===== config.mk =====
export PLATFORM = ihp-sg13g2
export DESIGN_NAME = axburst_splitter
export DESIGN_NICKNAME = d
export VERILOG_FILES = /design/src/rtl/axbs_pkg.sv /design/src/rtl/axbs_ost_cnt.sv /design/src/rtl/axburst_splitter.sv
export SDC_FILE = /design/constraint.sdc
export NUM_CORES = 1
export LEC_CHECK = 0
export BUFFER_PORTS_ARGS = -buffer_cell sg13g2_buf_2
export CAP_MARGIN = 40
export CORE_MARGIN = 20
export CORE_UTILIZATION = 61
export CTS_BUF_LIST = sg13g2_buf_4 sg13g2_buf_8 sg13g2_buf_16
export DETAILED_ROUTE_END_ITERATION = 8
export GPL_TIMING_DRIVEN = 0
export PLACE_DENSITY = 0.89
export SLEW_MARGIN = 30
export SYNTH_ARGS = -nofsm -noshare
export SYNTH_HDL_FRONTEND = slang
export SYNTH_SLANG_ARGS = --single-unit
export TNS_END_PERCENT = 50

===== constraint.sdc =====
create_clock -name clk -period 4.2 [get_ports clk]
set_input_delay 0.84 -clock clk [delete_from_list [all_inputs] [get_ports clk]]
set_output_delay 0.84 -clock clk [all_outputs]
set_load 0.005 [all_outputs]

===== src/rtl/axbs_pkg.sv =====
// axbs_pkg: shared types, AXI constants and burst sizing for the burst splitter.
package axbs_pkg;
  typedef enum logic [1:0] {ST_IDLE, ST_BUSY, ST_RESP, ST_DONE} st_e;
  localparam logic [1:0] AXI_BURST_INCR = 2'b01;
  localparam logic [1:0] AXI_RESP_OKAY = 2'b00;
  // Beats in the next burst: stop at the bl-aligned boundary or at the end of the request.
  function automatic logic [31:0] burst_len(input logic [31:0] addr_w, input logic [31:0] len_w, input logic [31:0] bl);
    logic [31:0] room;
    room = bl - (addr_w & (bl - 32'd1));
    return (room < len_w) ? room : len_w;
  endfunction
endpackage


===== src/rtl/axbs_ost_cnt.sv =====
// axbs_ost_cnt: saturating outstanding-burst counter with full/zero flags and an underflow pulse.
module axbs_ost_cnt #(
  parameter int MAX_OST = 4
) (
  input  logic clk,
  input  logic reset_n,
  input  logic i_inc,
  input  logic i_dec,
  output logic o_full,
  output logic o_zero,
  output logic o_zero_nxt,
  output logic o_underflow
);
  localparam int OW = $clog2(MAX_OST + 1);
  logic [OW-1:0] r_cnt, w_cnt_nxt;
  assign o_full = r_cnt == OW'(MAX_OST);
  assign o_zero = r_cnt == '0;
  assign o_underflow = i_dec && o_zero;
  assign o_zero_nxt = w_cnt_nxt == '0;
  always_comb w_cnt_nxt = (i_inc && !i_dec && !o_full) ? r_cnt + 1'b1 :
                          (i_dec && !i_inc && !o_zero) ? r_cnt - 1'b1 : r_cnt;
  always_ff @(posedge clk) r_cnt <= !reset_n ? '0 : w_cnt_nxt;
endmodule


===== src/rtl/axburst_splitter.sv =====
// axburst_splitter: splits a DMA request into bl-aligned AXI INCR bursts under an outstanding limit.
// Define AXBS_TIMEOUT_EN to add the idle-cycle timeout (dma_err[3]); otherwise it is tied off.
module axburst_splitter
  import axbs_pkg::*;
#(
  parameter int AXI_DW     = 128,
  parameter int AXI_AW     = 32,
  parameter int AXI_IW     = 8,
  parameter int AXI_LW     = 8,
  parameter int AXI_SW     = 3,
  parameter int AXI_BURSTW = 2,
  parameter int AXI_BRESPW = 2,
  parameter int MAX_BL     = 16,
  parameter int MAX_OST    = 4,
  parameter int TMO_W      = 16
) (
  input  logic                                   clk,
  input  logic                                   reset_n,
  input  logic                                   cfg_dma_valid,
  output logic                                   cfg_dma_ready,
  input  logic [31:0]                            cfg_dma_sa,
  input  logic [31:0]                            cfg_dma_len,
  input  logic [AXI_IW-1:0]                      cfg_dma_id,
  input  logic [$clog2($clog2(MAX_BL)+1)-1:0]    cfg_dma_bl,
  input  logic [TMO_W-1:0]                       cfg_dma_tmo,
  input  logic                                   dma_irq_w1c,
  output logic                                   dma_irq,
  output logic [3:0]                             dma_err,
  output logic [AXI_IW-1:0]                      axid,
  output logic [AXI_AW-1:0]                      axaddr,
  output logic [AXI_LW-1:0]                      axlen,
  output logic [AXI_SW-1:0]                      axsize,
  output logic [AXI_BURSTW-1:0]                  axburst,
  output logic                                   axvalid,
  input  logic                                   axready,
  input  logic [AXI_IW-1:0]                      usr_bid,
  input  logic [AXI_BRESPW-1:0]                  usr_bresp,
  input  logic                                   usr_bvalid,
  input  logic                                   usr_bready
);
  localparam int L      = $clog2(AXI_DW / 8);
  localparam int LOG_BL = $clog2(MAX_BL);
  localparam int BLW    = $clog2(LOG_BL + 1);
  localparam int AWW    = AXI_AW - L;
  localparam int LENW   = 32 - L;
  if (MAX_BL * (AXI_DW / 8) > 4096 || (MAX_BL & (MAX_BL - 1)) != 0 || MAX_BL > 2**AXI_LW ||
      MAX_OST < 1 || AXI_AW > 32) begin : g_cfg_err
    $error("axburst_splitter: illegal parameter combination");
  end
  st_e             r_st, w_st_nxt;
  logic [AWW-1:0]  r_addr_w;
  logic [LENW-1:0] r_len_w;
  logic [AXI_IW-1:0] r_id;
  logic [BLW-1:0]  r_bl, w_bl_clamp;
  logic [3:0]      r_err;
  logic [31:0]     w_beats;
  logic w_ax_hs, w_b_hs, w_last, w_full, w_zero, w_zero_nxt, w_underflow, w_tmo_hit, w_clr, w_unused;
  assign w_bl_clamp = (cfg_dma_bl > BLW'(LOG_BL)) ? BLW'(LOG_BL) : cfg_dma_bl;
  assign w_beats = burst_len(32'(r_addr_w), 32'(r_len_w), 32'd1 << r_bl);
  assign w_last = w_beats == 32'(r_len_w);
  assign w_ax_hs = axvalid && axready;
  assign w_b_hs = usr_bvalid && usr_bready;
  assign w_clr = (r_st == ST_DONE) && dma_irq_w1c;
  assign cfg_dma_ready = r_st == ST_IDLE;
  assign dma_irq = r_st == ST_DONE;
  assign dma_err = r_err;
  assign axvalid = (r_st == ST_BUSY) && !w_full && !w_tmo_hit;
  assign axid = r_id;
  assign axaddr = {r_addr_w, {L{1'b0}}};
  assign axlen = AXI_LW'(w_beats - 32'd1);
  assign axsize = AXI_SW'(L);
  assign axburst = AXI_BURSTW'(AXI_BURST_INCR);
  assign w_unused = ^{cfg_dma_sa, cfg_dma_len, cfg_dma_tmo, w_zero};
  axbs_ost_cnt #(.MAX_OST(MAX_OST)) u_ost (
    .clk        (clk),
    .reset_n    (reset_n),
    .i_inc      (w_ax_hs),
    .i_dec      (w_b_hs),
    .o_full     (w_full),
    .o_zero     (w_zero),
    .o_zero_nxt (w_zero_nxt),
    .o_underflow(w_underflow)
  );
`ifdef AXBS_TIMEOUT_EN
  logic [TMO_W-1:0] r_tmo;
  logic w_run;
  assign w_run = (r_st == ST_BUSY) || (r_st == ST_RESP);
  assign w_tmo_hit = w_run && (cfg_dma_tmo != '0) && (r_tmo == cfg_dma_tmo);
  always_ff @(posedge clk)
    r_tmo <= (!reset_n || !w_run || w_ax_hs || w_b_hs) ? '0 : r_tmo + 1'b1;
`else
  assign w_tmo_hit = 1'b0;
`endif
  always_ff @(posedge clk) r_st <= !reset_n ? ST_IDLE : w_st_nxt;
  always_comb begin
    w_st_nxt = r_st;
    case (r_st)
      ST_IDLE: w_st_nxt = !cfg_dma_valid ? ST_IDLE : (cfg_dma_len[31:L] != '0) ? ST_BUSY : ST_DONE;
      ST_BUSY: w_st_nxt = w_tmo_hit ? ST_DONE : !(w_ax_hs && w_last) ? ST_BUSY : w_zero_nxt ? ST_DONE : ST_RESP;
      ST_RESP: w_st_nxt = (w_tmo_hit || w_zero_nxt) ? ST_DONE : ST_RESP;
      ST_DONE: w_st_nxt = dma_irq_w1c ? ST_IDLE : ST_DONE;
      default: w_st_nxt = ST_IDLE;
    endcase
  end
  always_ff @(posedge clk)
    if (!reset_n) begin
      r_addr_w <= '0;
      r_len_w  <= '0;
      r_id     <= '0;
      r_bl     <= '0;
    end else if (cfg_dma_valid && cfg_dma_ready) begin
      r_addr_w <= cfg_dma_sa[AXI_AW-1:L];
      r_len_w  <= cfg_dma_len[31:L];
      r_id     <= cfg_dma_id;
      r_bl     <= w_bl_clamp;
    end else if (w_ax_hs) begin
      r_addr_w <= r_addr_w + AWW'(w_beats);
      r_len_w  <= r_len_w - LENW'(w_beats);
    end
  // Error bits are sticky; only the first non-OKAY response code is kept.
  always_ff @(posedge clk)
    if (!reset_n || w_clr) r_err <= '0;
    else begin
      if (w_b_hs && usr_bresp != AXI_BRESPW'(AXI_RESP_OKAY) && r_err[1:0] == 2'b00) r_err[1:0] <= 2'(usr_bresp);
      if (w_b_hs && (usr_bid != r_id || w_underflow)) r_err[2] <= 1'b1;
      if (w_tmo_hit) r_err[3] <= 1'b1;
    end
endmodule


==> run_results.csv, run 1 <==
group,metric,value,unit
timing,fmax,0.2478,GHz
global_routing,grt_max_degree,17,
timing,relSlewSlack,0.8191,
timing,finalSetupViolCount,0,
die,initial_core_util,0.6315,
routing,drtIter0Drc,706,
setup_path,cp_max_fo,8,
clocking,cts_max_path_buffers,2,
timing,post-route-period-util,0.9610,
global_routing,grt_pass1_wl,49950,microns
clocking,cts.sinks,75,
yosys,synth_most_common_cell,"nand2_1",
clocking,cts_buffers,17,
die,die_y,176.4,microns
yosys,synthCells,864,
placed_design,portBuffers,131,
power_and_ir_drop,power_frac_comb,0.192,
clocking,h-tree-depth,4,
routing,via_count,7567,
clocking,postCtsHoldBufs,0,
yosys,synth.distinct_cells,36,
cells_and_area,final_area,14330,sq um
cells_and_area,layout.cells.non_filler,1154,
setup_path,endpoint,"axlen[7]",
outcome,violations,"fanout limit",
hold_path,hold_path.class,"register to register",
setup_path,critical_path_class,"register to output port",
timing,clock_skew,0.01195,ns
yosys,synth_common_cells,"nand2_1 (96), a21oi_1 (84), dfrbpq_1 (75)",
routing,dr.pass1.iters,4,
clocking,path_clk_slew,0.04,ns
setup_path,cp.arrival,3.20,ns
routing,totalWireLength,33350,microns
power_and_ir_drop,power.density,163.7,nW/um^2
power_and_ir_drop,share_seq_of_total_power,0.450,
power_and_ir_drop,p_sw,552.3,uW
clocking,clock_latency,0.46,ns
cells_and_area,num_antenna_cells,0,
setup_path,r2r_end,"r_addr_w[27]",
global_routing,grt_overflow_total,0,
timing,hold_violations,0,
yosys,synth_warnings,1,
setup_path,required,3.36,ns
timing,final_max_slew_viol_count,0,
die,num_io_pins,168,
timing,tns,0,ns
placed_design,placed_cell_area,13500,sq um
cells_and_area,nNetsFinal,1259,
yosys,syn_avg_cell_area,13.14,sq um
power_and_ir_drop,clkPwrFrac,0.359,
yosys,synthFlopType,"dfrbpq_1",
setup_path,crit_start,"r_addr_w[1]",
routing,drc,0,
yosys,syn_area,11350,sq um
yosys,ys_seq_elements,75,
placed_design,dp.cells,1127,
cells_and_area,syn_to_final_growth,26.30,%
timing,fin_ws,0.1639,ns
power_and_ir_drop,internal_power,1.793,mW
placed_design,gp_congestion,0.5498,
die,coreArea,17970,sq um
setup_path,rrSetupSlack,0.49,ns
routing,ant_nets,0,
die,die_width,176.4,microns
routing,via_per_inst,6.557,
yosys,synth_top_area_frac,0.3238,
yosys,synth_top_area_cell,"dfrbpq_1",
yosys,ys_top_cells_by_area,"dfrbpq_1 (32%), a21oi_1 (6.7%), nand2_1 (6.1%), nor2_1 (4.7%), a221oi_1 (4.5%)",
setup_path,reg2regPathDepth,21,
die,taps,0,
power_and_ir_drop,peakVddDrop,0.003094,V
power_and_ir_drop,leakage,313.3,nW
setup_path,r2r_start,"r_addr_w[1]",
global_routing,antenna_found_initial,0,
placed_design,pre_cts_slack,0.4766,ns
yosys,ys_seq_area_frac,0.3238,
placed_design,dp_hpwl,25990,microns
outcome,status,"finished, violations left",
cells_and_area,drive_gt1_frac,0.1629,
run,maxCapViolCount,0,
setup_path,cp-start-kind,"register",
clocking,cts_root_buffer,"buf_4",
clocking,cts_tree,"built",
die,rows,35,
routing,wl_per_cell,28.90,microns
power_and_ir_drop,total_power,2.346,mW
timing,worstMarginPinSlew,0.4535,ns
global_routing,grt_usage,0.1424,
timing,period_minus_slack,4.036,ns
die,dieArea,31120,sq um
timing,drv_fanout,1,
setup_path,cp-end-kind,"output port",
global_routing,grt_pass1_vias,7193,
power_and_ir_drop,p_sw_frac,0.2354,
==> layout by cell type (no fill, tap or decap), types with 8 or more instances in the layout <==
master    netlist  final
a21o_1         21     21
a21oi_1        84     84
a221oi_1       35     35
a22oi_1        17     17
and2_1         24     24
and3_1         11     11
buf_1          69    119
buf_16          0     16
buf_2          11    145
buf_4           7      9
dfrbpq_1       75     75
inv_1          29     34
mux2_1         15     15
nand2_1        96     95
nand2b_1       15     15
nand3_1        46     46
nand4_1        18     18
nor2_1         74     74
nor2b_1        14     14
nor3_1         46     45
nor4_1         20     19
o21ai_1        44     44
or3_1           9      9
or4_1          10     10
tiehi           1     77
tielo           1      8
xnor2_1        24     24
xor2_1         13     13
==> cells by family (layout without fill, tap and decap cells) <==
logic type	after synthesis	count (layout)	share of synthesized area
other cells	2	85	0.001279
simple gates	415	415	0.3351
buf+inv	118	325	0.07994
flops	75	75	0.3238
xor+xnor	37	37	0.04732
mux	16	16	0.02574
compound gates	201	201	0.1868
==> stage by stage <==
step                      hold slack, ns  utilization
after floorplan                   0.2693            -
after global placement            0.2735       0.7311
after detailed placement          0.2730       0.7509
after CTS                         0.2839       0.7945
after global routing              0.3033       0.7976
final                             0.2794       0.7976
==> worst max-delay path: stages, from the launching register on <==
cell      delay (ns)
dfrbpq_1        0.20
buf_4           0.09
buf_1           0.16
nor3_2          0.20
a22oi_1         0.22
nor4_1          0.30
a21oi_1         0.16
nand4_1         0.09
nor2b_1         0.11
buf_2           0.14
a21oi_1         0.13
nor2_2          0.07
buf_4           0.10
buf_1           0.18
nand3_1         0.13
buf_4           0.11
nor3_2          0.13
nor2b_1         0.14
buf_2           0.10
==> flip-flops by register name (all words and copies together) (netlist names) <==
register / flops
axid: 8
r_addr_w: 28
dma_err: 3
r_st: 2
r_len_w: 28
r_bl: 3
u_ost.r_cnt: 3
==> routing by layer <==
metal   wire, microns  vias to the layer above  share of wire  track usage
Metal1              -                     3607              -            -
Metal2          15530                     3419           0.47       0.3604
Metal3          14040                      525           0.42       0.2122
Metal4           3660                       16           0.11      0.01608
Metal5            113                        -         0.0034    0.0005677
==> power groups by stage <==
stage / clock [mW] / combinational, mW / sequential, mW
after floorplan: 0 / 0.271 / 1.06
after CTS: 0.850 / 0.434 / 1.05
after global routing: 0.881 / 0.486 / 1.06
after detailed placement: 0 / 0.423 / 1.06
final: 0.842 / 0.449 / 1.05
after global placement: 0 / 0.400 / 1.06
==> area by class of cell <==
class	instances	area, sq um
Multi-Input combinational cell	669	6775
Sequential cell	75	3674
Buffer	89	749.3
Inverter	29	157.9
Clock inverter	5	27.22
Fill cell	806	3638
Tie cell	85	616.9
Timing Repair Buffer	185	1593
Clock buffer	17	740.3
==> how the worst min path moves through the flow <==
stage | startpoint | endpoint | cells past startpoint
floorplan | dma_err[2] | dma_err[2] | 2
global placement | dma_err[2] | dma_err[2] | 2
detailed placement | dma_err[2] | dma_err[2] | 2
CTS | dma_err[2] | dma_err[2] | 2
global route | dma_err[2] | dma_err[2] | 2
finish | dma_err[2] | dma_err[2] | 2
==> timing repair <==
action / CTS / global route
setup buffers: 2 / 3
pin swaps: 1 / 3
resized for setup: 0 / 4
endpoints found under the setup margin: 2 / 3
Note: power is estimated with default switching activity, not from simulation.
==> run 2: changes to the inputs <==
--- a/config.mk
+++ b/config.mk
@@ -8,11 +8,11 @@
 export BUFFER_PORTS_ARGS = -buffer_cell sg13g2_buf_2
 export CAP_MARGIN = 40
 export CORE_MARGIN = 20
-export CORE_UTILIZATION = 61
+export CORE_UTILIZATION = 51
 export CTS_BUF_LIST = sg13g2_buf_4 sg13g2_buf_8 sg13g2_buf_16
 export DETAILED_ROUTE_END_ITERATION = 8
 export GPL_TIMING_DRIVEN = 0
-export PLACE_DENSITY = 0.89
+export PLACE_DENSITY = 0.79
 export SLEW_MARGIN = 30
 export SYNTH_ARGS = -nofsm -noshare
 export SYNTH_HDL_FRONTEND = slang
==> constraint.sdc (replaced) <==
create_clock -name clk -period 3.5 [get_ports clk]
set_input_delay 0.7 -clock clk [delete_from_list [all_inputs] [get_ports clk]]
set_output_delay 0.7 -clock clk [all_outputs]
set_load 0.005 [all_outputs]
==> run 2 against run 1 <==
- the run still ends with fanout limit unresolved
- cell count rose by 3.4%
- clock skew decreased by 0.0029 ns
- power grew 21%
- first-iteration DRC count shrank 13%
- sequential share of layout area is 0.69 points lower
- combinational power up 26%
==> run_results.csv, run 2 (synthesis results as in run 1) <==
group,metric,value,unit
timing,fin_ws,0.09113,ns
routing,ant_nets,0,
clocking,clock_latency,0.30,ns
routing,via_per_inst,6.388,
timing,hold_violations,0,
cells_and_area,layout_common_cells,"buf_1 (150), buf_2 (149), nand2_1 (93)",
placed_design,dp_hpwl,26930,microns
setup_path,cp_max_fo,8,
setup_path,cp-end-kind,"register",
routing,wl_per_cell,28.67,microns
global_routing,grt_pass1_vias,7161,
setup_path,critical_path_class,"register to register",
timing,fmax,0.2934,GHz
die,coreArea,21370,sq um
cells_and_area,final_area,14740,sq um
routing,via_count,7621,
die,rows,38,
global_routing,grt_overflow_total,0,
setup_path,cp-start-kind,"register",
run,maxCapViolCount,0,
timing,finalSetupViolCount,0,
power_and_ir_drop,power.density,192.4,nW/um^2
die,die_width,189.2,microns
clocking,postCtsHoldBufs,0,
clocking,cts_buffers,17,
timing,holdWs,0.2808,ns
timing,post-route-period-util,0.9740,
hold_path,whs_path_depth,2,
routing,dr.pass1.iters,5,
power_and_ir_drop,leakage,499.3,nW
routing,metal2_length,16700,microns
die,die_y,189.2,microns
timing,drv_fanout,1,
cells_and_area,num_antenna_cells,0,
timing,worstMarginPinSlew,0.4938,ns
hold_path,hold_path.class,"register to register",
setup_path,cp.arrival,3.56,ns
die,taps,0,
placed_design,portBuffers,131,
clocking,cts_root_buffer,"buf_8",
cells_and_area,nNetsFinal,1298,
global_routing,antenna_found_initial,0,
outcome,status,"finished, violations left",
setup_path,reg2regPathDepth,21,
clocking,cts_max_path_buffers,2,
placed_design,placed_cell_area,13500,sq um
power_and_ir_drop,peakVddDrop,0.005660,V
clocking,path_clk_slew,0.03,ns
global_routing,grt_pass1_wl,50360,microns
timing,clock_skew,0.009034,ns
cells_and_area,drive_gt1_frac,0.1752,
placed_design,pre_cts_slack,-0.09016,ns
placed_design,gp_congestion,0.5453,
cells_and_area,post-route-util,0.6895,
die,dieArea,35790,sq um
global_routing,grt_max_degree,17,
routing,drc,0,
timing,final_max_slew_viol_count,0,
cells_and_area,layout.cells.non_filler,1193,
clocking,cts_tree,"built",
routing,wl_metal4,2720,microns
routing,drtIter0Drc,617,
routing,route.metal3.wl,14670,microns
global_routing,grt_usage,0.1232,
die,num_io_pins,168,
clocking,h-tree-depth,4,
timing,relSlewSlack,0.8030,
die,initial_core_util,0.5310,
outcome,violations,"fanout limit",
timing,period_minus_slack,3.409,ns
cells_and_area,layout_commonest_cell,"buf_1",
setup_path,required,3.65,ns
setup_path,rrSetupSlack,0.09,ns
cells_and_area,syn_to_final_growth,29.85,%
clocking,cts.sinks,75,
routing,totalWireLength,34210,microns
placed_design,dp.cells,1127,
run 2: final timing paths:
kind	start	end
min	dma_err[2]	dma_err[2]
min reg2reg	dma_err[2]	dma_err[2]
max	r_addr_w[1]	r_addr_w[23]
max reg2reg	r_addr_w[1]	r_addr_w[23]
run 2: power breakdown:
group	internal [mW]	total [mW]	switching [mW]
clock network	0.688	1.00	0.313
registers	1.24	1.27	0.0312
logic	0.233	0.566	0.333
total	2.16	2.84	0.677
run 2: critical path, stage by stage (launching register included):
cell,delay (ns)
dfrbpq_1,0.19
buf_4,0.09
buf_4,0.10
nor3_2,0.18
nand2_1,0.16
nor4_2,0.21
nor2_1,0.11
or4_1,0.18
buf_4,0.09
nor2b_1,0.06
buf_4,0.13
buf_1,0.08
and4_1,0.18
nor3_1,0.08
a221oi_1,0.24
o21ai_1,0.15
buf_4,0.13
nor3_2,0.25
buf_8,0.15
buf_1,0.18
nand4_1,0.16
a221oi_1,0.16
run 2: what timing repair did:
action	in CTS	in global routing
endpoints found under the setup margin	12	17
hold endpoints to repair	0	0
pin swaps	5	23
resized for setup	6	26
setup buffers	9	38
run 2: routing by layer:
| layer | track usage | share of wire | up-vias |
|---|---|---|---|
| Metal3 | 0.1937 | 0.43 | 410 |
| Metal4 | 0.009448 | 0.080 | 18 |
| Metal5 | 0 | 0.0034 | - |
| Metal1 | - | - | 3689 |
| Metal2 | 0.3033 | 0.49 | 3504 |
run 2: area by class of cell:
class,instances,area (sq um)
buffer,86,733.0
sequential,75,3676
tie,85,616.9
clock inverter,5,27.22
multi-input combinational,669,6838
inverter,29,157.9
timing repair buffer,227,1938
fill,1084,6637
clock buffer,17,749.3
run 2: metrics by stage:
step	power, mW	TNS, ns
detailed placement	1.790	-0.4953
floorplan	1.595	0
CTS	2.797	-0.01253
global placement	1.760	0
global route	2.922	-0.2294
finish	2.835	0
==> run 3: changes to the inputs <==
--- a/config.mk
+++ b/config.mk
@@ -11,8 +11,8 @@
 export CORE_UTILIZATION = 51
 export CTS_BUF_LIST = sg13g2_buf_4 sg13g2_buf_8 sg13g2_buf_16
 export DETAILED_ROUTE_END_ITERATION = 8
-export GPL_TIMING_DRIVEN = 0
 export PLACE_DENSITY = 0.79
+export SETUP_SLACK_MARGIN = 0.2
 export SLEW_MARGIN = 30
 export SYNTH_ARGS = -nofsm -noshare
 export SYNTH_HDL_FRONTEND = slang
==> run 3 against run 2 <==
- highest routed layer unchanged
- largest cell class unchanged
- critical path depth down 8
- cell area down 3.6%
- non-clock buffer count is 67 lower
- the run still ends with fanout limit unresolved
==> run_results.csv, run 3 (synthesis results as in run 1) <==
group,metric,value,unit
outcome,status,"finished, violations left",
outcome,violations,"fanout limit",
cells_and_area,nNetsFinal,1231,
timing,drv_fanout,1,
global_routing,grt_max_degree,17,
setup_path,cp-end-kind,"output port",
cells_and_area,layout_common_cells,"buf_2 (143), buf_1 (99), nand2_1 (95)",
routing,totalWireLength,28140,microns
timing,clock_skew,0.01009,ns
cells_and_area,layout_commonest_cell,"buf_2",
cells_and_area,n_fill_cell,1116,
global_routing,grt_pass1_vias,6733,
timing,finalSetupViolCount,0,
routing,via_count,6921,
placed_design,portBuffers,133,
power_and_ir_drop,peakVddDrop,0.002444,V
die,initial_core_util,0.5310,
global_routing,grt_pass1_wl,43660,microns
cells_and_area,seqCellArea,3685,sq um
timing,relSlewSlack,0.8197,
cells_and_area,layout.cells.non_filler,1126,
routing,drc,0,
setup_path,required,2.80,ns
routing,dr.pass1.iters,4,
clocking,cts_tree,"built",
timing,final_max_slew_viol_count,0,
die,coreArea,21370,sq um
routing,wl_per_cell,24.99,microns
timing,rsz0062_at_grt,"yes",
placed_design,gp_congestion,0.5568,
timing,tns,0,ns
hold_path,hold_path.class,"register to register",
clocking,h-tree-depth,4,
timing,worstMarginPinSlew,0.4520,ns
die,dieArea,35790,sq um
clocking,cts.sinks,75,
die,die_width,189.2,microns
power_and_ir_drop,total_power,2.762,mW
global_routing,antenna_found_initial,0,
clocking,postCtsHoldBufs,0,
timing,post-route-period-util,0.9170,
routing,drtIter0Drc,435,
timing,fmax,0.3116,GHz
global_routing,grt_overflow_total,0,
setup_path,cp.arrival,2.51,ns
die,taps,0,
placed_design,dp_hpwl,22450,microns
cells_and_area,num_antenna_cells,0,
setup_path,cp-start-kind,"register",
placed_design,dp.cells,1068,
routing,ant_nets,0,
die,num_io_pins,168,
clocking,cts_max_path_buffers,2,
clocking,cts_buffers,17,
routing,via_per_inst,6.147,
die,die_y,189.2,microns
cells_and_area,multi_input_area,6871,sq um
clocking,path_clk_slew,0.03,ns
die,rows,38,
power_and_ir_drop,leakage,524.8,nW
setup_path,critical_path_class,"register to output port",
clocking,cts_root_buffer,"buf_8",
run,maxCapViolCount,0,
global_routing,grt_usage,0.1037,
cells_and_area,drive_gt1_frac,0.1829,
setup_path,cp_max_fo,5,
power_and_ir_drop,power.density,194.5,nW/um^2
cells_and_area,syn_to_final_growth,25.13,%
timing,hold_violations,0,
clocking,clock_latency,0.30,ns
timing,period_minus_slack,3.209,ns
==> run 3: cell count changes in the layout (fill, tap and decap cells not counted), sizes merged <==
| cell | delta |
|---|---|
| buf | -67 |
==> run 3: layer usage <==
layer,vias up,global-route usage,routed length (microns)
Metal1,3555,-,-
Metal2,3153,0.2709,15350
Metal3,211,0.1554,11720
Metal4,2,0.0008702,992
Metal5,-,0.001068,82
==> run 3: through the flow <==
step	util	hold slack, ns	setup slack (ns)	cell area (sq um)
6_report	0.6644	0.2802	0.2906	14200
5_1_grt	0.6644	0.2965	0.1189	14200
4_1_cts	0.6492	0.2838	0.2019	13870
3_5_place_dp	0.6070	0.2753	0.1610	12970
3_3_place_gp	0.6070	0.2707	0.2724	12970
2_1_floorplan	-	0.2693	0.6900	11950
==> run 3: power by group <==
group	internal (mW)	switching [mW]
clock	0.688	0.299
sequential	1.24	0.0438
combinational	0.210	0.282
==> run 3: path summary, 6_finish.rpt <==
path / startpoint / endpoint / slack, ns / cells after the start
worst max-delay path: r_len_w[22] / axlen[6] / 0.29 / 13
worst min-delay path: dma_err[2] / dma_err[2] / 0.28 / 2
worst max register to register: r_addr_w[2] / r_addr_w[14] / 0.47 / 18
worst min register to register: dma_err[2] / dma_err[2] / 0.28 / 2
==> run 3: layout make-up <==
cell class	instances	share of cell area
clock inverters	5	0.001916
multi-input cells	669	0.4838
tie cells	85	0.04344
repair buffers	246	0.1473
clock buffers	17	0.05277
flip-flops and latches	75	0.2595
inverters	29	0.01124
==> run 3: worst max-delay path: stages, from the launching register on <==
cell	delay, ns
dfrbpq_2	0.18
or4_1	0.23
or3_1	0.18
nor3_2	0.12
nand4_1	0.17
or4_1	0.29
nor2b_2	0.14
buf_8	0.11
nand3_1	0.12
nand2_2	0.10
nand3_1	0.16
nor3_2	0.17
xor2_1	0.14
buf_2	0.11
==> run 3: repair_timing <==
item / CTS / global route
pin swaps: 8 / 23
setup endpoints to repair: 6 / 25
setup buffers: 12 / 24
resized for setup: 8 / 32
